<file path="src/rtl/crc_engine_if.sv">
// Stream-side bundle for crc_engine: beat handshake plus frame result.
// master = beat source / result consumer, slave = the CRC engine.
interface crc_engine_if #(
    parameter int CRC_W  = 5,
    parameter int DATA_W = 8,
    parameter int LEN_W  = 16
);
    logic              in_valid;
    logic              in_ready;
    logic [DATA_W-1:0] data_in;
    logic              sof;
    logic              eof;
    logic [CRC_W-1:0]  exp_crc;
    logic [CRC_W-1:0]  crc_out;
    logic              crc_valid;
    logic              crc_ok;
    logic [LEN_W-1:0]  frame_len;
    logic              err_orphan;

    modport master (
        output in_valid, data_in, sof, eof, exp_crc,
        input  in_ready, crc_out, crc_valid, crc_ok,
        input  frame_len, err_orphan
    );

    modport slave (
        input  in_valid, data_in, sof, eof, exp_crc,
        output in_ready, crc_out, crc_valid, crc_ok,
        output frame_len, err_orphan
    );
endinterface

</file>
<file path="src/rtl/crc_engine.sv">
// Frame-based CRC generator/checker, one DATA_W beat per clock (MSB first).
// Ports: ck, rst (async, active-high), bus (crc_engine_if.slave).
module crc_engine #(
    parameter int                CRC_W   = 5,
    parameter int                DATA_W  = 8,
    parameter logic [CRC_W-1:0]  POLY    = 'h05,
    parameter logic [CRC_W-1:0]  INIT    = '0,
    parameter logic [CRC_W-1:0]  XOR_OUT = '0,
    parameter int                LEN_W   = 16
) (
    input  logic          ck,
    input  logic          rst,
    crc_engine_if.slave   bus
);

    typedef enum logic [1:0] {
        IDLE = 2'd0,
        RUN  = 2'd1,
        DONE = 2'd2
    } state_t;

    state_t           state;
    logic [CRC_W-1:0] lfsr;
    logic [LEN_W-1:0] len;

    logic             acc;
    logic             fresh;
    logic [CRC_W-1:0] seed;
    logic [CRC_W-1:0] nxt;
    logic [CRC_W-1:0] fin;
    logic [LEN_W-1:0] nlen;

    // Whole beat folded into the register in one cycle, MSB first.
    function automatic logic [CRC_W-1:0] step(
        input logic [CRC_W-1:0]  s,
        input logic [DATA_W-1:0] d
    );
        logic [CRC_W-1:0] r;
        logic             fb;
        r = s;
        for (int i = DATA_W - 1; i >= 0; i--) begin
            fb = r[CRC_W-1] ^ d[i];
            r  = {r[CRC_W-2:0], 1'b0} ^ (fb ? POLY : '0);
        end
        return r;
    endfunction

    assign bus.in_ready = (state != DONE);
    assign acc          = bus.in_valid & bus.in_ready;

    // A sof beat restarts from INIT both in IDLE and as a mid-frame abort.
    assign fresh = (state == IDLE) | bus.sof;
    assign seed  = fresh ? INIT : lfsr;
    assign nxt   = step(seed, bus.data_in);
    assign fin   = nxt ^ XOR_OUT;

    always_comb begin
        nlen = len;
        if (fresh)
            nlen = LEN_W'(1);
        else if (len != '1)
            nlen = len + 1'b1;
    end

    always_ff @(posedge ck or posedge rst) begin
        if (rst) begin
            state          <= IDLE;
            lfsr           <= INIT;
            len            <= '0;
            bus.crc_out    <= '0;
            bus.crc_valid  <= 1'b0;
            bus.crc_ok     <= 1'b0;
            bus.frame_len  <= '0;
            bus.err_orphan <= 1'b0;
        end else begin
            bus.crc_valid <= 1'b0;
            unique case (state)
                IDLE, RUN: begin
                    if (acc) begin
                        if (state == IDLE && !bus.sof) begin
                            bus.err_orphan <= 1'b1;
                        end else begin
                            lfsr <= nxt;
                            len  <= nlen;
                            if (bus.eof) begin
                                bus.crc_out   <= fin;
                                bus.crc_ok    <= (fin == bus.exp_crc);
                                bus.frame_len <= nlen;
                                bus.crc_valid <= 1'b1;
                                state         <= DONE;
                            end else begin
                                state <= RUN;
                            end
                        end
                    end
                end
                DONE:    state <= IDLE;
                default: state <= IDLE;
            endcase
        end
    end

endmodule

</file>
<file path="src/flat_wrapper.sv">
// flat-port wrapper written by rule: the top's interface ports become plain ports
module crc_engine_flat 
#(
    parameter int                CRC_W   = 5,
    parameter int                DATA_W  = 8,
    parameter logic [CRC_W-1:0]  POLY    = 'h05,
    parameter logic [CRC_W-1:0]  INIT    = '0,
    parameter logic [CRC_W-1:0]  XOR_OUT = '0,
    parameter int                LEN_W   = 16
)
  (ck, rst, bus_in_valid, bus_data_in, bus_sof, bus_eof, bus_exp_crc, bus_in_ready, bus_crc_out, bus_crc_valid, bus_crc_ok, bus_frame_len, bus_err_orphan);
  crc_engine_if #(.CRC_W(CRC_W), .DATA_W(DATA_W), .LEN_W(LEN_W)) bus_i ();
  input  logic ck;
  input  logic rst;
  input wire logic [$bits(bus_i.in_valid)-1:0] bus_in_valid;
  input wire logic [$bits(bus_i.data_in)-1:0] bus_data_in;
  input wire logic [$bits(bus_i.sof)-1:0] bus_sof;
  input wire logic [$bits(bus_i.eof)-1:0] bus_eof;
  input wire logic [$bits(bus_i.exp_crc)-1:0] bus_exp_crc;
  output wire logic [$bits(bus_i.in_ready)-1:0] bus_in_ready;
  output wire logic [$bits(bus_i.crc_out)-1:0] bus_crc_out;
  output wire logic [$bits(bus_i.crc_valid)-1:0] bus_crc_valid;
  output wire logic [$bits(bus_i.crc_ok)-1:0] bus_crc_ok;
  output wire logic [$bits(bus_i.frame_len)-1:0] bus_frame_len;
  output wire logic [$bits(bus_i.err_orphan)-1:0] bus_err_orphan;
  assign bus_i.in_valid = bus_in_valid;
  assign bus_i.data_in = bus_data_in;
  assign bus_i.sof = bus_sof;
  assign bus_i.eof = bus_eof;
  assign bus_i.exp_crc = bus_exp_crc;
  assign bus_in_ready = bus_i.in_ready;
  assign bus_crc_out = bus_i.crc_out;
  assign bus_crc_valid = bus_i.crc_valid;
  assign bus_crc_ok = bus_i.crc_ok;
  assign bus_frame_len = bus_i.frame_len;
  assign bus_err_orphan = bus_i.err_orphan;
  crc_engine #(.CRC_W(CRC_W), .DATA_W(DATA_W), .POLY(POLY), .INIT(INIT), .XOR_OUT(XOR_OUT), .LEN_W(LEN_W)) u_core (.ck(ck), .rst(rst), .bus(bus_i));
endmodule
</file>
<file path="config.mk">
export PLATFORM = ihp-sg13g2
export DESIGN_NAME = crc_engine_flat
export DESIGN_NICKNAME = d
export VERILOG_FILES = /design/src/rtl/crc_engine_if.sv /design/src/rtl/crc_engine.sv /design/src/flat_wrapper.sv
export SDC_FILE = /design/constraint.sdc
export NUM_CORES = 1
export LEC_CHECK = 0
export BUFFER_PORTS_ARGS = -buffer_cell sg13g2_buf_1
export CAP_MARGIN = 10
export CORE_MARGIN = 35
export CORE_UTILIZATION = 30
export CTS_BUF_LIST = sg13g2_buf_4
export DETAILED_ROUTE_END_ITERATION = 8
export GPL_TIMING_DRIVEN = 0
export PLACE_DENSITY = 0.55
export SETUP_SLACK_MARGIN = 0.02
export SYNTH_ARGS = -nofsm -noshare
export SYNTH_HDL_FRONTEND = slang
export SYNTH_SLANG_ARGS = --single-unit
</file>
<file path="constraint.sdc">
create_clock -name ck -period 3.4 [get_ports ck]
set_clock_uncertainty 0.1 [all_clocks]
set_input_delay 0.51 -clock ck [delete_from_list [all_inputs] [get_ports ck]]
set_output_delay 0.51 -clock ck [all_outputs]
set_load 0.01 [all_outputs]
</file>
<file path="ihp-sg13g2_excerpts/config.mk">
# Some lines of ihp-sg13g2/config.mk
# The design's config.mk overrides what is set with ?=.
export DONT_USE_CELLS += \
sg13g2_lgcp_1 \
sg13g2_sighold \
sg13g2_slgcp_1 \
sg13g2_dfrbp_2
export IO_PLACER_V ?= Metal2
export IO_PLACER_H ?= Metal3
export MIN_ROUTING_LAYER    ?= Metal2
export MAX_ROUTING_LAYER    ?= Metal5
</file>
<file path="ihp-sg13g2_excerpts/tech.lef">
# Some lines of ihp-sg13g2/lef/sg13g2_tech.lef
LAYER Metal2
  TYPE ROUTING ;
  DIRECTION VERTICAL ;
  PITCH 0.48 ;
  WIDTH 0.20 ;
END Metal2
LAYER Metal3
  TYPE ROUTING ;
  DIRECTION HORIZONTAL ;
  PITCH 0.42 ;
  WIDTH 0.20 ;
END Metal3
LAYER Metal4
  TYPE ROUTING ;
  DIRECTION VERTICAL ;
  PITCH 0.48 ;
  WIDTH 0.20 ;
END Metal4
LAYER Metal5
  TYPE ROUTING ;
  DIRECTION HORIZONTAL ;
  PITCH 0.42 ;
  WIDTH 0.20 ;
END Metal5
# Some lines of ihp-sg13g2/lef/sg13g2_stdcell.lef
SITE CoreSite
  CLASS CORE ;
  SIZE 0.48 BY 3.78 ;
END CoreSite
</file>
<file path="ihp-sg13g2_excerpts/setRC.tcl">
# Some lines of ihp-sg13g2/setRC.tcl
# kohm/um and pF/um, for estimates until the routed wires are extracted.
set_layer_rc -layer Metal2 -resistance 2.53519E-03 -capacitance 1.69121E-04
set_layer_rc -layer Metal3 -resistance 1.54329E-03 -capacitance 1.82832E-04
set_layer_rc -layer Metal4 -resistance 6.31424E-04 -capacitance 1.66454E-04
set_layer_rc -layer Metal5 -resistance 6.84051E-04 -capacitance 8.57431E-05
set_wire_rc -signal -resistance 2.07259E-03 -capacitance 1.73072E-04
set_wire_rc -clock -resistance 2.48603E-03 -capacitance 1.44812E-04
</file>
<file path="ihp-sg13g2_excerpts/cells.lib">
/* Parts of the Liberty data used for synthesis and timing (excerpt, values as in the source).
   Cells: for some kinds of gate, the type with the most total area after synthesis (run 1). Some
   cells of the worst setup path after layout (run 1) are included. Delay tables are given for some
   arcs of that path, cut to the rows and columns near its slews and loads. Of an arc's conditions,
   only those that set its delay on the path are kept. Other cells, attributes and tables are
   omitted. */
/* ihp-sg13g2/lib/sg13g2_stdcell_typ_1p20V_25C.lib */
library (sg13g2_stdcell_typ_1p20V_25C) {
  delay_model : table_lookup;
  capacitive_load_unit (1,pf);
  leakage_power_unit : "1pW";
  time_unit : "1ns";
  voltage_unit : "1V";
  input_threshold_pct_fall : 50;
  input_threshold_pct_rise : 50;
  nom_temperature : 25;
  nom_voltage : 1.2;
  output_threshold_pct_fall : 50;
  output_threshold_pct_rise : 50;
  slew_lower_threshold_pct_fall : 20;
  slew_lower_threshold_pct_rise : 20;
  slew_upper_threshold_pct_fall : 80;
  slew_upper_threshold_pct_rise : 80;
  operating_conditions (sg13g2_stdcell_typ_1p20V_25C) {
    process : 1;
    temperature : 25;
    voltage : 1.2;
  }
  lu_table_template (TIMING_DELAY_7x7ds1) {
    variable_1 : input_net_transition;
    variable_2 : total_output_net_capacitance;
  }
  cell (sg13g2_a21oi_1) {
    area : 9.072;
    cell_leakage_power : 114.477;
    pin (Y) {
      direction : "output";
      function : "!((A1*A2)+B1)";
      timing () {
        related_pin : "B1";
        timing_sense : negative_unate;
        timing_type : combinational;
        when : "(A1 * !A2)";
        cell_rise (TIMING_DELAY_7x7ds1) {
          index_1 ("0.0186, 0.0966, 0.174");
          index_2 ("0.001, 0.0234");
          values ( \
            "0.0442518, 0.177882", \
            "0.0714742, 0.213119", \
            "0.0880628, 0.246723" \
          );
        }
      }
    }
    pin (A1) {
      direction : "input";
      capacitance : 0.00301392;
    }
    pin (A2) {
      direction : "input";
      capacitance : 0.00304949;
    }
    pin (B1) {
      direction : "input";
      capacitance : 0.00287829;
    }
  }
  cell (sg13g2_buf_1) {
    area : 7.2576;
    pin (X) {
      direction : "output";
      function : "A";
      timing () {
        related_pin : "A";
        timing_sense : positive_unate;
        timing_type : combinational;
        cell_rise (TIMING_DELAY_7x7ds1) {
          index_1 ("0.0186, 0.0966, 0.174");
          index_2 ("0.001, 0.0234, 0.039");
          values ( \
            "0.0497009, 0.115315, 0.158891", \
            "0.0829743, 0.149228, 0.192875", \
            "0.103788, 0.170779, 0.214343" \
          );
        }
      }
    }
    pin (A) {
      direction : "input";
      capacitance : 0.00226339;
    }
  }
  cell (sg13g2_dfrbpq_1) {
    area : 48.9888;
    cell_leakage_power : 510.516;
    pin (Q) {
      direction : "output";
      function : "IQ";
    }
    pin (CLK) {
      direction : "input";
      capacitance : 0.00276968;
    }
    pin (D) {
      direction : "input";
      capacitance : 0.00141962;
    }
    pin (RESET_B) {
      direction : "input";
      capacitance : 0.00508666;
    }
    ff (IQ,IQN) {
      clear : "RESET_B'";
      clocked_on : "CLK";
      next_state : "D";
    }
  }
  cell (sg13g2_inv_1) {
    area : 5.4432;
    pin (Y) {
      direction : "output";
      function : "!(A)";
      timing () {
        related_pin : "A";
        timing_sense : negative_unate;
        timing_type : combinational;
        cell_rise (TIMING_DELAY_7x7ds1) {
          index_1 ("0.0966, 0.174");
          index_2 ("0.001, 0.0234");
          values ( \
            "0.0398334, 0.127379", \
            "0.0494593, 0.16103" \
          );
        }
      }
    }
    pin (A) {
      direction : "input";
      capacitance : 0.00286745;
    }
  }
  cell (sg13g2_nand2_1) {
    area : 7.2576;
    cell_leakage_power : 81.2456;
    pin (Y) {
      direction : "output";
      function : "!(A*B)";
    }
    pin (A) {
      direction : "input";
      capacitance : 0.00288593;
    }
    pin (B) {
      direction : "input";
      capacitance : 0.00297812;
    }
  }
  cell (sg13g2_nor2b_1) {
    area : 9.072;
    pin (Y) {
      direction : "output";
      function : "!(A+!B_N)";
      timing () {
        related_pin : "A";
        timing_sense : negative_unate;
        timing_type : combinational;
        cell_rise (TIMING_DELAY_7x7ds1) {
          index_1 ("0.0186, 0.0966");
          index_2 ("0.001, 0.0234");
          values ( \
            "0.035322, 0.168088", \
            "0.0582541, 0.20336" \
          );
        }
      }
    }
    pin (A) {
      direction : "input";
      capacitance : 0.00292348;
    }
    pin (B_N) {
      direction : "input";
      capacitance : 0.00226593;
    }
  }
  cell (sg13g2_o21ai_1) {
    area : 9.072;
    cell_leakage_power : 126.64;
    pin (Y) {
      direction : "output";
      function : "!((A1+A2)*B1)";
    }
    pin (A1) {
      direction : "input";
      capacitance : 0.00337155;
    }
    pin (A2) {
      direction : "input";
      capacitance : 0.0033406;
    }
    pin (B1) {
      direction : "input";
      capacitance : 0.00320963;
    }
  }
  cell (sg13g2_xnor2_1) {
    area : 14.5152;
    cell_leakage_power : 194.767;
    pin (Y) {
      direction : "output";
      function : "!(A^B)";
    }
    pin (A) {
      direction : "input";
      capacitance : 0.00562179;
    }
    pin (B) {
      direction : "input";
      capacitance : 0.00508831;
    }
  }
}
</file>
Word-level counts from Yosys, hierarchy flattened
Index checks and enable logic that the tools add are counted.
{"block": "totals", "register_bits": 47, "in_bits": 18, "output_inout_bits": 25, "word_cells": 61}
{"block": "op_classes", "addsub": 1, "n_eq_ne": 6, "n_mux": 19, "bitwise": 19, "reduce_logical": 8}
{"cell": "$xor 5x5->5", "count": 8}
{"cell": "$mux 16", "count": 2}
{"cell": "$mux 3", "count": 8}
{"cell": "$add 16x1->16 const B", "count": 1}
{"cell": "$ne 16x16->1 const B", "count": 1}
{"cell": "$mux 2", "count": 4}
{"cell": "$xor 1x1->1", "count": 8}
{"cell": "$reduce_and 3->1", "count": 2}
{"cell": "$eq 5x5->1", "count": 1}
{"cell": "$mux 5", "count": 1}
{"cell": "$mux 1", "count": 4}
{"cell": "$ne 2x2->1 const B", "count": 2}
{"cell": "$reduce_and 4->1", "count": 1}
{"cell": "$eq 2x1->1 const B", "count": 1}
{"cell": "$logic_not 2->1", "count": 1}
{"cell": "$ne 2x1->1 const B", "count": 1}
{"cell": "$reduce_and 2->1", "count": 1}
{"cell": "$reduce_or 2->1", "count": 1}
{"cell": "$and 1x1->1", "count": 1}
{"cell": "$logic_and 1x1->1", "count": 1}
{"cell": "$logic_not 1->1", "count": 1}
{"cell": "$not 1->1", "count": 1}
{"cell": "$or 1x1->1", "count": 1}

Longest topological paths before layout
Gate-level depths: netlist (run 1).
{"block": "logic_depth", "ltp_word": 28, "ltp_mapped": 10}

Worst setup path after synthesis (run 1)
Ideal clock, no wire load.
{"block": "synth_timing", "kind": "in2reg", "from": "input port bus_sof", "to": "register u_core.bus.crc_ok (netlist name)", "setup_ps": 117, "arrival_time_ps": 1465, "t_required_ps": 3183, "slack_ps": 1718, "cell_stages": 7, "n_path_buf": 1, "cell_sequence": "buf_2 > nor3_1 > xnor2_1 > or3_1 > a21o_1 > a221oi_1 > a21o_1"}
{"block": "synth_via", "elab_chain_len": 17, "elab_cells_between_ends": 31, "cone_classes": "eq/ne: 1; mux: 9; bitwise: 18; reduce/logical: 3"}
{"item": "start, declared", "line_no": "flat_wrapper.sv:17", "text": "input wire logic [$bits(bus_i.sof)-1:0] bus_sof;"}
{"item": "$or 1x1->1", "line_no": "crc_engine.sv:52", "text": "assign fresh = (state == IDLE) | bus.sof;"}
{"item": "$mux 5", "line_no": "crc_engine.sv:53", "text": "assign seed = fresh ? INIT : lfsr;"}
{"item": "$xor 5x5->5 or $xor 1x1->1 (tied branches)", "line_no": "crc_engine.sv:43, crc_engine.sv:42"}
{"item": "$xor 1x1->1 or $mux 3 (tied branches)", "line_no": "crc_engine.sv:42, crc_engine.sv:43"}
{"item": "$mux 3 or $xor 5x5->5 (tied branches)", "line_no": "crc_engine.sv:43", "text": "r = {r[CRC_W-2:0], 1'b0} ^ (fb ? POLY : '0);"}
{"item": "$xor 5x5->5 (2 in series)", "line_no": "crc_engine.sv:43"}
{"item": "$xor 5x5->5 or $xor 1x1->1 (tied branches)", "line_no": "crc_engine.sv:43, crc_engine.sv:42"}
{"item": "$xor 1x1->1 or $mux 3 (tied branches)", "line_no": "crc_engine.sv:42, crc_engine.sv:43"}
{"item": "$mux 3 or $xor 5x5->5 (tied branches)", "line_no": "crc_engine.sv:43"}
{"item": "$xor 5x5->5 (2 in series)", "line_no": "crc_engine.sv:43"}
{"item": "$xor 5x5->5 or $xor 1x1->1 (tied branches)", "line_no": "crc_engine.sv:43, crc_engine.sv:42"}
{"item": "$xor 1x1->1 or $mux 3 (tied branches)", "line_no": "crc_engine.sv:42, crc_engine.sv:43"}
{"item": "$mux 3 or $xor 5x5->5 (tied branches)", "line_no": "crc_engine.sv:43"}
{"item": "$xor 5x5->5", "line_no": "crc_engine.sv:43"}
{"item": "$eq 5x5->1", "line_no": "crc_engine.sv:87", "text": "bus.crc_ok <= (fin == bus.exp_crc);"}
Several ways; a longest one is shown, not always the timed one.
A chain may end at the register's enable or synchronous reset.

Worst setup path in the final report (run 1)
{"block": "layout_timing", "from": "input port bus_sof", "to": "register u_core.bus.frame_len[7] (netlist name)"}
{"block": "layout_via", "elab_chain_len": 4, "elab_cells_between_ends": 6, "cone_classes": "mux: 1; bitwise: 2; reduce/logical: 3"}
{"item": "$logic_not 1->1", "line_no": "crc_engine.sv:80", "text": "if (state == IDLE && !bus.sof) begin"}
{"item": "$logic_and 1x1->1", "line_no": "crc_engine.sv:80"}
{"item": "$not 1->1 (no line)"}
{"item": "$reduce_and 4->1 (no line)"}
Several ways; a longest one is shown, not always the timed one.

Use of the excerpt's cells after synthesis (run 1)
{"cell_type": "dfrbpq_1", "count": 47, "total_area_um2": 2302.5}
{"cell_type": "o21ai_1", "count": 46, "total_area_um2": 417.3}
{"cell_type": "xnor2_1", "count": 25, "total_area_um2": 362.9}
{"cell_type": "a21oi_1", "count": 25, "total_area_um2": 226.8}
{"cell_type": "nand2_1", "count": 28, "total_area_um2": 203.2}
{"cell_type": "inv_1", "count": 18, "total_area_um2": 98.0}
{"cell_type": "buf_1", "count": 7, "total_area_um2": 50.8}
{"cell_type": "nor2b_1", "count": 4, "total_area_um2": 36.3}
{"cell_type": "other types (24)", "count": 100, "total_area_um2": 1119.2}
{"cell_type": "all cells", "count": 300, "total_area_um2": 4816.9}

Worst setup path after layout (run 1), arc by arc
Extracted parasitics: loads include the wires, and delays are computed at the effective capacitance, not at the whole load.
{"block": "layout_path_start", "kind": "in2reg", "port_arrival_ns": 0.5100}
{"cell_type": "buf_1", "arc": "A->X", "edges": "rise->rise", "input_wire_delay_ns": 0.0000, "input_transition_ns": 0.0001, "fanout": 3, "load_pF": 0.0104, "arc_delay_ns": 0.0692}
{"cell_type": "buf_2", "arc": "A->X", "edges": "rise->rise", "input_wire_delay_ns": 0.0001, "input_transition_ns": 0.0501, "fanout": 3, "load_pF": 0.0116, "arc_delay_ns": 0.0875}
{"cell_type": "buf_1", "arc": "A->X", "edges": "rise->rise", "input_wire_delay_ns": 0.0001, "input_transition_ns": 0.0355, "fanout": 8, "load_pF": 0.0320, "arc_delay_ns": 0.1466}
{"cell_type": "nor2_1", "arc": "B->Y", "edges": "rise->fall", "input_wire_delay_ns": 0.0003, "input_transition_ns": 0.1362, "fanout": 3, "load_pF": 0.0111, "arc_delay_ns": 0.0889}
{"cell_type": "nor2b_1", "arc": "A->Y", "edges": "fall->rise", "input_wire_delay_ns": 0.0001, "input_transition_ns": 0.0628, "fanout": 3, "load_pF": 0.0143, "arc_delay_ns": 0.1313}
{"cell_type": "nand2_2", "arc": "B->Y", "edges": "rise->fall", "input_wire_delay_ns": 0.0001, "input_transition_ns": 0.1365, "fanout": 3, "load_pF": 0.0186, "arc_delay_ns": 0.1110}
{"cell_type": "buf_1", "arc": "A->X", "edges": "fall->fall", "input_wire_delay_ns": 0.0002, "input_transition_ns": 0.0764, "fanout": 8, "load_pF": 0.0450, "arc_delay_ns": 0.1812}
{"cell_type": "inv_1", "arc": "A->Y", "edges": "fall->rise", "input_wire_delay_ns": 0.0008, "input_transition_ns": 0.1440, "fanout": 4, "load_pF": 0.0226, "arc_delay_ns": 0.1442}
{"cell_type": "nand2_1", "arc": "A->Y", "edges": "rise->fall", "input_wire_delay_ns": 0.0004, "input_transition_ns": 0.1231, "fanout": 6, "load_pF": 0.0329, "arc_delay_ns": 0.2177}
{"cell_type": "buf_8", "arc": "A->X", "edges": "fall->fall", "input_wire_delay_ns": 0.0006, "input_transition_ns": 0.1998, "fanout": 3, "load_pF": 0.0174, "arc_delay_ns": 0.1370}
{"cell_type": "buf_1", "arc": "A->X", "edges": "fall->fall", "input_wire_delay_ns": 0.0000, "input_transition_ns": 0.0296, "fanout": 8, "load_pF": 0.0485, "arc_delay_ns": 0.1676}
{"cell_type": "a21oi_1", "arc": "B1->Y", "edges": "fall->rise", "input_wire_delay_ns": 0.0019, "input_transition_ns": 0.1546, "fanout": 1, "load_pF": 0.0069, "arc_delay_ns": 0.1244}
{"cell_type": "a21o_1", "arc": "B1->X", "edges": "rise->rise", "input_wire_delay_ns": 0.0001, "input_transition_ns": 0.1002, "fanout": 1, "load_pF": 0.0030, "arc_delay_ns": 0.0941}
{"block": "layout_path_end", "arrival_time_ns": 2.2155, "t_required_ns": 3.4138, "slack_ns": 1.1983}

==> metrics.md, run 1 <==
| Metric | Value |
|---|---|
| Die ar. | 0.0387 mm² |
| Reg-to-Reg Start | u_core.state[1] |
| Top_reg_cell synth | dfrbpq_1 |
| Hold Path Class | reg -> reg |
| Worst Path Buf+Inv | 7 |
| Avg Inst Size Synth | 16.1 µm² |
| CP most frequent cell | buf_1 |
| Number of gates resized after CTS | 0 |
| Clock Latency Late Sink | 0.23 ns |
| Routed Antenna Nets | 0 |
| Register bit total from synthesis | 47 |
| Distinct cells, synth | 32 |
| Critical Path Slowest Stage Cell | nand2_1 |
| PD cells | 240 mW/mm² |
| Pre-antenna DRT Iters | 4 |
| Placed insts | 361 |
| CTS tree | built |
| Worst reg-to-reg setup slack | approximately 1.5 ns |
| Max_slew headroom | 0.879 |
| # nets final | 390 |
| Area fraction of the dominant cell type after synthesis | 0.478 |
| Wire per inst | 28.5 µm |
| R2R depth | 10 |
| CP endpoint kind | flip-flop |
| Cells along the critical path | buf_1, buf_2, buf_1, nor2_1, nor2b_1, nand2_2, buf_1, inv_1, nand2_1, buf_8, buf_1, a21oi_1, a21o_1 |
| Share of post-route cells with drive strength above 1 | 0.0593 |
| Yosys top cell by area | dfrbpq_1 |
| # IOs | 43 |
| Syn-to-layout area delta | 12.0% |
| Total power | 0.00130 W |
| CP Launch Point | bus_sof |
| Status | finished, final reports clean |
| Final Cycle Share | 0.648 |
| CP Data Required Time | 3.41 ns |
| Worst Hold Depth | 2 |
| Vias | 2292 |
| Total track usage | 0.0370 |
| Filler instances | 1010 |
| Setup bufs post-CTS | 0 |
| Top post-synthesis cells by count | dfrbpq_1, o21ai_1, nand2_1, a21oi_1, xnor2_1 |
| Worst path top cell family by delay | buffers and inverters |
| Worst hold start | u_core.bus.crc_out[0] |
| Antenna violations before repair | 0 |
| Lkg Pwr | 634 nW |
| Seq/Total Area, Yosys | 0.478 |
| Hold Path End | u_core.bus.crc_out[0] |
| N_diodes | 0 |
| Post-layout min period | around 2.2 ns |
| Port Buffers | 42 |
| Count leader, synth | dfrbpq_1 |
| # setup viols final | 0 |
| Clock sink total | 47 |
| Max-slew violation count | 0 |
| Sequential power share | 0.663 |
| Switching share of power | 0.214 |
| Max incr delay on CP | 0.22 ns |
| Core Area | 0.0153 mm² |
| Worst r2r dst | u_core.bus.frame_len[7] |
| Pint | 0.00102 W |
| Final Hold Vio Count | 0 |
| # DRC | 0 |
| N_taps | 0 |
| CTS Buf Count | 9 |
| First-pass GRT wire length | between 15000 and 20000 µm |
| Total grt overflow | 0 |
| Startpoint types | primary input |
| CTS max path bufs | 2 |
| Die width | about 200 µm |
| Clock share of power | 0.169 |
| Max-fanout violation count | 0 |
| DRT iter0 DRCs | 49 |
| Crit-path max FO | 8 |
| Max IR drop VDD | between 2000 and 3000 µV |
| Drt via density | 6.18 |
| Cells after synthesis | 300 |
| Synthesis Warnings | 1 |
| Die Y | between 150 and 200 µm |
| Area after DPL | 0.00526 mm² |
| Detail Placement HPWL | ~8500 µm |
| Final TNS setup | 0 ns |
| Max-cap viol count | 0 |
| F_max | 454 MHz |
| Vias in the first global route | 2437 |
| Initial core utilization | 0.315 |
| Net count after synthesis | 318 |
| Post-Syn Area | between 0.004 and 0.005 mm² |
| Htree depth | 3 |
| Comb pwr share | 0.169 |
| Unrepaired setup endpoints after global routing | false |
| Arr. time, crit path | 2.22 ns |
| Largest net degree at the start of global routing | 9 |
| Measured slew at the worst slew-check pin | 0.303 ns |
| CTS root buffer | buf_4 |
| CP Class | in -> reg |
| DRT Wirelength | between 10000 and 15000 µm |
| Reg clk slew, reported paths | 0.04 ns |
| Psw | around 0.00028 W |
| CTS Hold Bufs | 0 |
| Final Cell Area | 0.00540 mm² |
| Std-Cell Rows | 32 |
| Layout Cells excl Fill | 371 |
| Synth top area cells | dfrbpq_1, o21ai_1, xnor2_1 |
| Placer Congestion | approximately 0.47 |
-- sequential cells by signal (all words and copies together), names as in the netlist --
register / cells
u_core.bus.frame_len: 16
u_core.len: 16
u_core.bus.crc_out: 5
u_core.lfsr: 5
u_core.state: 2
u_core.bus.crc_ok: 1
u_core.bus.crc_valid: 1
u_core.bus.err_orphan: 1
-- final cells by class --
class / instances / area, µm² / share of cell area
Buffer: 15 / 163 / 0.0303
Clock buffer: 9 / 131 / 0.0242
Clock inverter: 1 / 5.44 / 0.00101
Inverter: 18 / 98.0 / 0.0182
Multi-Input combinational cell: 220 / 2250 / 0.418
Sequential cell: 47 / 2300 / 0.427
Timing Repair Buffer: 61 / 443 / 0.0820
-- cell families (layout without fill, tap and decap cells) --
| logic type | count (synthesis) | count (layout) | share of synthesized area |
|---|---|---|---|
| compound gates | 97 | 97 | 0.200 |
| simple gates | 92 | 92 | 0.174 |
| flops | 47 | 47 | 0.478 |
| buf+inv | 33 | 104 | 0.0542 |
| xor+xnor | 30 | 30 | 0.0904 |
| mux | 1 | 1 | 0.00377 |
-- power groups by stage --
stage / Combinational [W] / Sequential, W / Clock, W
after floorplan: 0.000144 / 0.000867 / 0
after CTS: 0.000224 / 0.000859 / 0.000227
after global routing: 0.000247 / 0.000863 / 0.000248
after detailed placement: 0.000223 / 0.000869 / 0
after global placement: 0.000212 / 0.000868 / 0
final: 0.000218 / 0.000859 / 0.000218
-- layout by cell type, fill, tap and decap left out, types with 11 or more instances in the layout --
cell / n
a21oi_1: 25
buf_4: 11
nand3_1: 12
xnor2_1: 25
a21o_1: 16
dfrbpq_1: 47
nand2_1: 28
buf_1: 68
inv_1: 19
o21ai_1: 46
-- routing by layer --
metal / vias up / track usage / wire [µm]
Metal4: 0 / 0 / 76
Metal2: 1051 / 0.0884 / 5600
Metal5: - / 0 / 0
Metal1: 1219 / - / -
Metal3: 22 / 0.0623 / 4880
-- how the worst max path moves through the flow --
stage | to | slack, ns | depth (start not counted)
detailed placement | u_core.bus.frame_len[7] | 0.91 | 13
floorplan | u_core.bus.crc_ok | 1.72 | 7
global route | u_core.bus.frame_len[7] | 0.96 | 13
CTS | u_core.bus.frame_len[7] | 1.14 | 13
finish | u_core.bus.frame_len[7] | 1.20 | 13
global placement | u_core.bus.frame_len[12] | 1.33 | 2
-- worst register-to-register path, stage delays in order, from the launching register on --
cell	delay [ns]
dfrbpq_1	0.21
nor2b_1	0.11
nor2b_1	0.19
nand2_2	0.11
buf_1	0.18
inv_1	0.14
nand2_1	0.22
buf_8	0.14
buf_1	0.17
a21oi_1	0.13
a21o_1	0.09
-- metrics by stage --
stage               utilization  hold slack [ns]  worst slack, ns
floorplan                     -            0.163             1.72
global placement          0.335            0.172             1.33
detailed placement        0.344            0.175            0.908
CTS                       0.353            0.188             1.14
global route              0.353            0.205            0.964
finish                    0.353            0.186             1.20
(Power assumes the default switching activity.)
==> run 2, diff against run 1 <==
--- a/config.mk
+++ b/config.mk
@@ -5,6 +5,7 @@
 export SDC_FILE = /design/constraint.sdc
 export NUM_CORES = 1
 export LEC_CHECK = 0
+export ABC_AREA = 1
 export BUFFER_PORTS_ARGS = -buffer_cell sg13g2_buf_1
 export CAP_MARGIN = 10
 export CORE_MARGIN = 35
==> constraint.sdc (replaced) <==
create_clock -name ck -period 2.14 [get_ports ck]
set_clock_uncertainty 0.1 [all_clocks]
set_input_delay 0.321 -clock ck [delete_from_list [all_inputs] [get_ports ck]]
set_output_delay 0.321 -clock ck [all_outputs]
set_load 0.01 [all_outputs]
==> metrics.md, run 2 <==
| Metric | Value |
|---|---|
| Status | finished, final reports clean |
| Most frequent cells in the layout | nand2_1, buf_1, dfrbpq_1, nand3_1, xnor2_1 |
| CP Class | reg -> reg |
| Cells after synthesis | 273 (-9.0%) |
| Arr. time, crit path | 1.97 ns (-0.25 ns) |
| CP Launch Point | u_core.len[1] |
| Comb pwr share | 0.173 (+0.004) |
| Vias | 2029 (-11%) |
| CTS tree | built |
| Final TNS setup | 0 ns (unchanged) |
| Seq/Total Area, Yosys | 0.519 (+0.0408) |
| N_taps | 0 (unchanged) |
| Std-Cell Rows | 31 (-3.1%) |
| Pint | 0.00164 W (+61%) |
| Port Buffers | 42 (unchanged) |
| CTS root buffer | buf_4 |
| Avg Inst Size Synth | 16.3 µm² (+1.2%) |
| Final Cycle Share | 0.913 |
| Detail Placement HPWL | 7390 µm (-13%) |
| CP endpoint kind | flip-flop |
| Synthesis Warnings | 1 (unchanged) |
| CTS max path bufs | 2 (unchanged) |
| Registers with the most flip-flops | u_core.bus.frame_len (16), u_core.len (16) |
| Htree depth | 3 (unchanged) |
| Max-fanout violation count | 0 (unchanged) |
| Switching share of power | 0.212 (-0.00220) |
| Largest net degree at the start of global routing | 9 (unchanged) |
| Hold Path Class | in -> reg |
| Clock share of power | 0.173 (+0.004) |
| # DRC | 0 (unchanged) |
| Die ar. | 0.0367 mm² (-5.1%) |
| Area fraction of the dominant cell type after synthesis | 0.519 (+0.0408) |
| Worst reg-to-reg setup slack | 0.19 ns (-1.30 ns) |
| Commonest non-fill, non-tap cell in the layout | nand2_1 |
| CTS Buf Count | 9 (unchanged) |
| # setup viols final | 0 (unchanged) |
| Max-slew violation count | 0 (unchanged) |
| Syn-to-layout area delta | 15.5% |
| Die width | 192 µm (-2.6%) |
| Yosys top cell by area | dfrbpq_1 |
| Drt via density | 5.68 (-8.0%) |
| Initial core utilization | 0.312 (-0.00360) |
| N_diodes | 0 (unchanged) |
| Top post-synthesis cells by count | nand2_1, dfrbpq_1, nand3_1, xnor2_1, inv_1 |
| Post-Syn Area | 0.00444 mm² (-7.9%) |
| Layout Cells excl Fill | 357 (-3.8%) |
| Count leader, synth | nand2_1 |
| CP Data Required Time | 2.16 ns (-1.25 ns) |
| Wire per inst | 26.4 µm (-7.1%) |
| First-pass GRT wire length | 14300 µm (-13%) |
| Metal2 track demand over resource | 0.0919 (+0.00347) |
| Synth top area cells | dfrbpq_1, nand2_1, xnor2_1 |
| # IOs | 43 (unchanged) |
| Share of post-route cells with drive strength above 1 | 0.101 (+0.0415) |
| GR Util Metal4 | 0 (unchanged) |
| Register bit total from synthesis | 47 (unchanged) |
| Metal3 global-route usage | 0.0531 (-0.00921) |
| Pre-antenna DRT Iters | 4 (unchanged) |
| Placer Congestion | 0.493 (+3.9%) |
| Clock sink total | 47 (unchanged) |
| Top_reg_cell synth | dfrbpq_1 |
| Crit-path max FO | 8 (unchanged) |
| Reg clk slew, reported paths | 0.05 ns (about the same) |
| Max IR drop VDD | 4840 µV (+83%) |
| Placed insts | 335 (-7.2%) |
| Die Y | 192 µm (-2.6%) |
| Total track usage | 0.0352 (-0.00183) |
| PD cells | 406 mW/mm² (+69%) |
| Measured slew at the worst slew-check pin | 0.265 ns (-0.0386 ns) |
| Distinct cells, synth | 19 (-41%) |
| Startpoint types | flip-flop |
| Vias in the first global route | 2077 (-15%) |
| DRT iter0 DRCs | 62 (+27%) |
| CTS Hold Bufs | 0 (unchanged) |
| Psw | 0.000442 W (+59%) |
| Final Util | 0.360 (+0.00669) |
| DRT Wirelength | 9440 µm (-11%) |
| Core Area | 0.0142 mm² (-6.8%) |
| F_max | 512 MHz |
| Antenna violations before repair | 0 (unchanged) |
| Worst hold start | bus_eof |
| Unrepaired setup endpoints after global routing | true |
| Routed Antenna Nets | 0 (unchanged) |
| Post-layout min period | ~2.0 ns |
| Final Hold Vio Count | 0 (unchanged) |
| Sequential power share | 0.654 (-0.009) |
| # nets final | 376 (-3.6%) |
| Lkg Pwr | 586 nW (-7.6%) |
| Filler instances | 949 (-6.0%) |
| Max-cap viol count | 0 (unchanged) |
| Total grt overflow | 0 (unchanged) |
| GRT busiest layer | Metal2 |
| Reg-to-Reg Start | u_core.len[1] |
| Max_slew headroom | 0.894 (+0.0154) |
| Clock Latency Late Sink | 0.24 ns (about the same) |
| Net count after synthesis | 291 (-8.5%) |
## run 2: cell types whose count changed in the layout (fill, tap and decap cells not counted), moves of 6 or more
cell     before  now
a21o_1       16    0
a21oi_1      25   10
a22oi_1       8    0
buf_1        68   74
nand2_1      28   80
nand2_2       1   12
nand3_1      12   36
nor2_1        6   13
o21ai_1      46    3
## run 2: worst paths after layout
kind,to,cells after the start
max in group asynchronous,u_core.bus.frame_len[13],4
min in group asynchronous,u_core.len[13],3
setup / recovery,u_core.bus.frame_len[5],13
hold / removal,u_core.state[0],2
setup reg to reg,u_core.bus.frame_len[5],13
hold reg to reg,u_core.bus.err_orphan,1
## run 2: cell type report
cell class                 count  area (µm²)  share of cell area
timing repair buffer          74         548               0.107
clock inverter                 1        5.44             0.00106
inverter                      17         105              0.0205
multi-input combinational    199        1890               0.369
sequential                    47        2300               0.450
buffer                        10         142              0.0276
clock buffer                   9         131              0.0255
## run 2: power groups by stage
stage,logic [W],clock network (W),registers (W)
after floorplan,0.000226,0,0.00138
after global placement,0.000341,0,0.00138
after detailed placement,0.000356,0,0.00138
after CTS,0.000359,0.000369,0.00136
after global routing,0.000406,0.000401,0.00137
final,0.000360,0.000361,0.00136
## run 2: per-layer routing
metal	share of wire	routed length, µm
Metal4	0.018	173
Metal2	0.56	5290
Metal3	0.42	3960
Metal5	0.0011	10
## run 2: logic make-up after synthesis
group,Yosys count,share of synthesized area
XOR/XNOR,31,0.101
flip-flops,47,0.519
multiplexers,4,0.0164
buffers and inverters,27,0.0556
AND/OR/NAND/NOR,151,0.281
AO/OA/AOI/OAI,13,0.0266
## run 2: metrics by stage
| step | worst slack (ns) | power (W) | hold WS, ns | cell area (µm²) |
|---|---|---|---|---|
| after floorplan | 0.377 | 0.00161 | 0.171 | 4440 |
| after detailed placement | -0.317 | 0.00173 | 0.180 | 4890 |
| after CTS | 0.0441 | 0.00209 | 0.148 | 5050 |
| after global routing | -0.000683 | 0.00217 | 0.146 | 5120 |
| after global placement | -0.0861 | 0.00172 | 0.178 | 4740 |
| final | 0.186 | 0.00208 | 0.151 | 5120 |
## run 2: repair_timing
item / CTS / global route
pin swaps: 3 / 8
setup endpoints to repair: 22 / 22
resized for setup: 1 / 3
setup buffers: 4 / 8
gates cloned: 0 / 0
## run 2: critical path, stage by stage (launching register included)
cell and delay (ns):
dfrbpq_1 0.24, nand2_2 0.09, nor3_2 0.15, nand4_1 0.18, nor3_2 0.16, nand4_1 0.11
buf_2 0.11, nor3_2 0.14, nand3_1 0.13, buf_4 0.12, buf_4 0.11, nand2_2 0.04
nand3_1 0.10, nand2_1 0.06
==> run 3, diff against run 2 <==
--- a/config.mk
+++ b/config.mk
@@ -8,12 +8,14 @@
 export ABC_AREA = 1
 export BUFFER_PORTS_ARGS = -buffer_cell sg13g2_buf_1
 export CAP_MARGIN = 10
+export CELL_PAD_IN_SITES_DETAIL_PLACEMENT = 1
+export CELL_PAD_IN_SITES_GLOBAL_PLACEMENT = 2
 export CORE_MARGIN = 35
 export CORE_UTILIZATION = 30
 export CTS_BUF_LIST = sg13g2_buf_4
 export DETAILED_ROUTE_END_ITERATION = 8
 export GPL_TIMING_DRIVEN = 0
-export PLACE_DENSITY = 0.55
+export PLACE_DENSITY = 0.74
 export SETUP_SLACK_MARGIN = 0.02
 export SYNTH_ARGS = -nofsm -noshare
 export SYNTH_HDL_FRONTEND = slang
==> metrics.md, run 3 (synthesis gave the netlist of run 2 again) <==
| Metric | Value |
|---|---|
| Status | finished, final reports clean |
| Clock sink total | 47 (unchanged) |
| # IOs | 43 (unchanged) |
| Most frequent cells in the layout | nand2_1, buf_1, dfrbpq_1, nand3_1, xnor2_1 |
| DRT iter0 DRCs | 52 (-16%) |
| CTS Hold Bufs | 0 (unchanged) |
| Hold Path Class | in -> reg |
| Startpoint types | flip-flop |
| Placer Congestion | 0.489 (-0.87%) |
| Max-slew violation count | 0 (unchanged) |
| Arr. time, crit path | 1.98 ns (about the same) |
| Syn-to-layout area delta | 14.8% |
| CP Data Required Time | 2.16 ns (about the same) |
| Worst reg-to-reg setup slack | 0.18 ns (about the same) |
| Worst path top cell family by delay | simple AND/OR/NAND/NOR gates |
| CTS tree | built |
| Layout Cells excl Fill | 353 (-1.1%) |
| Wire per inst | 29.2 µm (+11%) |
| DRT Wirelength | 10300 µm (+9.3%) |
| CP Launch Point | u_core.len[1] |
| Max-cap viol count | 0 (unchanged) |
| CTS max path bufs | 2 (unchanged) |
| Detail Placement HPWL | 7970 µm (+7.8%) |
| Total grt overflow | 0 (unchanged) |
| Post-layout min period | 1.96 ns (+0.00678 ns) |
| Pre-antenna DRT Iters | 4 (unchanged) |
| Max_slew headroom | 0.899 (+0.00482) |
| CP Class | reg -> reg |
| Htree depth | 3 (unchanged) |
| Die width | 192 µm (unchanged) |
| Final Util | 0.358 (-0.00204) |
| CTS root buffer | buf_4 |
| Lkg Pwr | 561 nW (-4.1%) |
| Registers with the most flip-flops | u_core.bus.frame_len (16), u_core.len (16) |
| Final Hold Vio Count | 0 (unchanged) |
| Core Area | 0.0142 mm² (unchanged) |
| Antenna violations before repair | 0 (unchanged) |
| Clock Latency Late Sink | 0.23 ns (about the same) |
| Die ar. | 0.0367 mm² (unchanged) |
| Worst r2r dst | u_core.bus.frame_len[6] |
| Hold Path End | u_core.state[0] |
| Share of post-route cells with drive strength above 1 | 0.102 (+0.00114) |
| Drt via density | 5.73 (+0.83%) |
| Vias in the first global route | 2269 (+9.2%) |
| Vias | 2023 (-0.30%) |
| # nets final | 372 (-1.1%) |
| N_diodes | 0 (unchanged) |
| R2R depth | 13 (unchanged) |
| Measured slew at the worst slew-check pin | 0.252 ns (-0.0121 ns) |
| PD cells | 407 mW/mm² (+0.31%) |
| CTS Buf Count | 9 (unchanged) |
| # setup viols final | 0 (unchanged) |
| Critical Path Slowest Stage Cell | dfrbpq_1 |
| Routed Antenna Nets | 0 (unchanged) |
| Initial core utilization | 0.312 (unchanged) |
| Max incr delay on CP | 0.24 ns (about the same) |
| Placed insts | 335 (unchanged) |
| Worst Hold Depth | 2 (unchanged) |
| # DRC | 0 (unchanged) |
| Cells along the critical path | nand2_2, nor3_2, nand4_1, nor3_2, nand4_1, buf_2, nor3_2, nand3_1, buf_4, buf_4, nand2_2, nand3_1, nand2_1 |
| Total track usage | 0.0390 (+0.00382) |
| Max IR drop VDD | 8290 µV (+71%) |
| CP endpoint kind | flip-flop |
| Port Buffers | 42 (unchanged) |
| Commonest non-fill, non-tap cell in the layout | nand2_1 |
| First-pass GRT wire length | 15900 µm (+11%) |
| Worst hold start | bus_eof |
| Reg clk slew, reported paths | 0.05 ns (about the same) |
| Worst Path Buf+Inv | 3 (unchanged) |
| Largest net degree at the start of global routing | 9 (unchanged) |
| CP most frequent cell | nor3_2 |
| Total power | 0.00208 W (-0.26%) |
| N_taps | 0 (unchanged) |
| Std-Cell Rows | 31 (unchanged) |
| Unrepaired setup endpoints after global routing | false |
| Die Y | 192 µm (unchanged) |
| Reg-to-Reg Start | u_core.len[1] |
| Max-fanout violation count | 0 (unchanged) |
| F_max | 510 MHz (-0.35%) |
| Final Cycle Share | 0.916 (+0.00317) |
| Worst hold margin | 0.179 ns (+0.0280 ns) |
| Crit-path max FO | 8 (unchanged) |
-- run 3: power by group --
group	switching (W)	internal (W)
Clock	0.000201	0.000156
Combinational	0.000207	0.000149
Sequential	0.0000370	0.00132
Total	0.000445	0.00163
-- run 3: what timing repair did --
item,4_1_cts,5_1_grt
setup buffers,4,4
endpoints found under the hold margin,0,0
endpoints found under the setup margin,26,17
pin swaps,3,6
resized for setup,1,3
-- run 3: worst max path at each step --
stage	end	slack, ns	cells past startpoint
after detailed placement	u_core.bus.frame_len[6]	-0.33	12
after floorplan	u_core.bus.frame_len[6]	0.38	11
after CTS	u_core.bus.frame_len[6]	0.07	13
after global routing	u_core.bus.frame_len[6]	0.01	13
after global placement	u_core.bus.frame_len[1]	-0.09	11
final	u_core.bus.frame_len[6]	0.18	13
-- run 3: area by class of cell --
type                       instances  area (µm²)
clock inverter                     1        5.44
fill                            1034        9140
buffer                            10         142
sequential                        47        2300
clock buffer                       9         131
multi-input combinational        199        1890
timing repair buffer              70         519
inverter                          17         105
-- run 3: per-stage QoR --
step,TNS (ns),cell area (µm²),worst slack [ns]
finish,0,5090,0.179
global route,0,5090,0.0114
CTS,0,5060,0.0673
detailed placement,-4.95,4890,-0.329
global placement,-1.44,4740,-0.0927
floorplan,0,4440,0.377
-- run 3: per-layer routing --
layer   routed length, µm  track usage  up-vias
Metal4                 30            0        0
Metal5                  0            0        -
Metal1                  -            -     1071
Metal2               5470       0.0926      946
Metal3               4820       0.0662        6
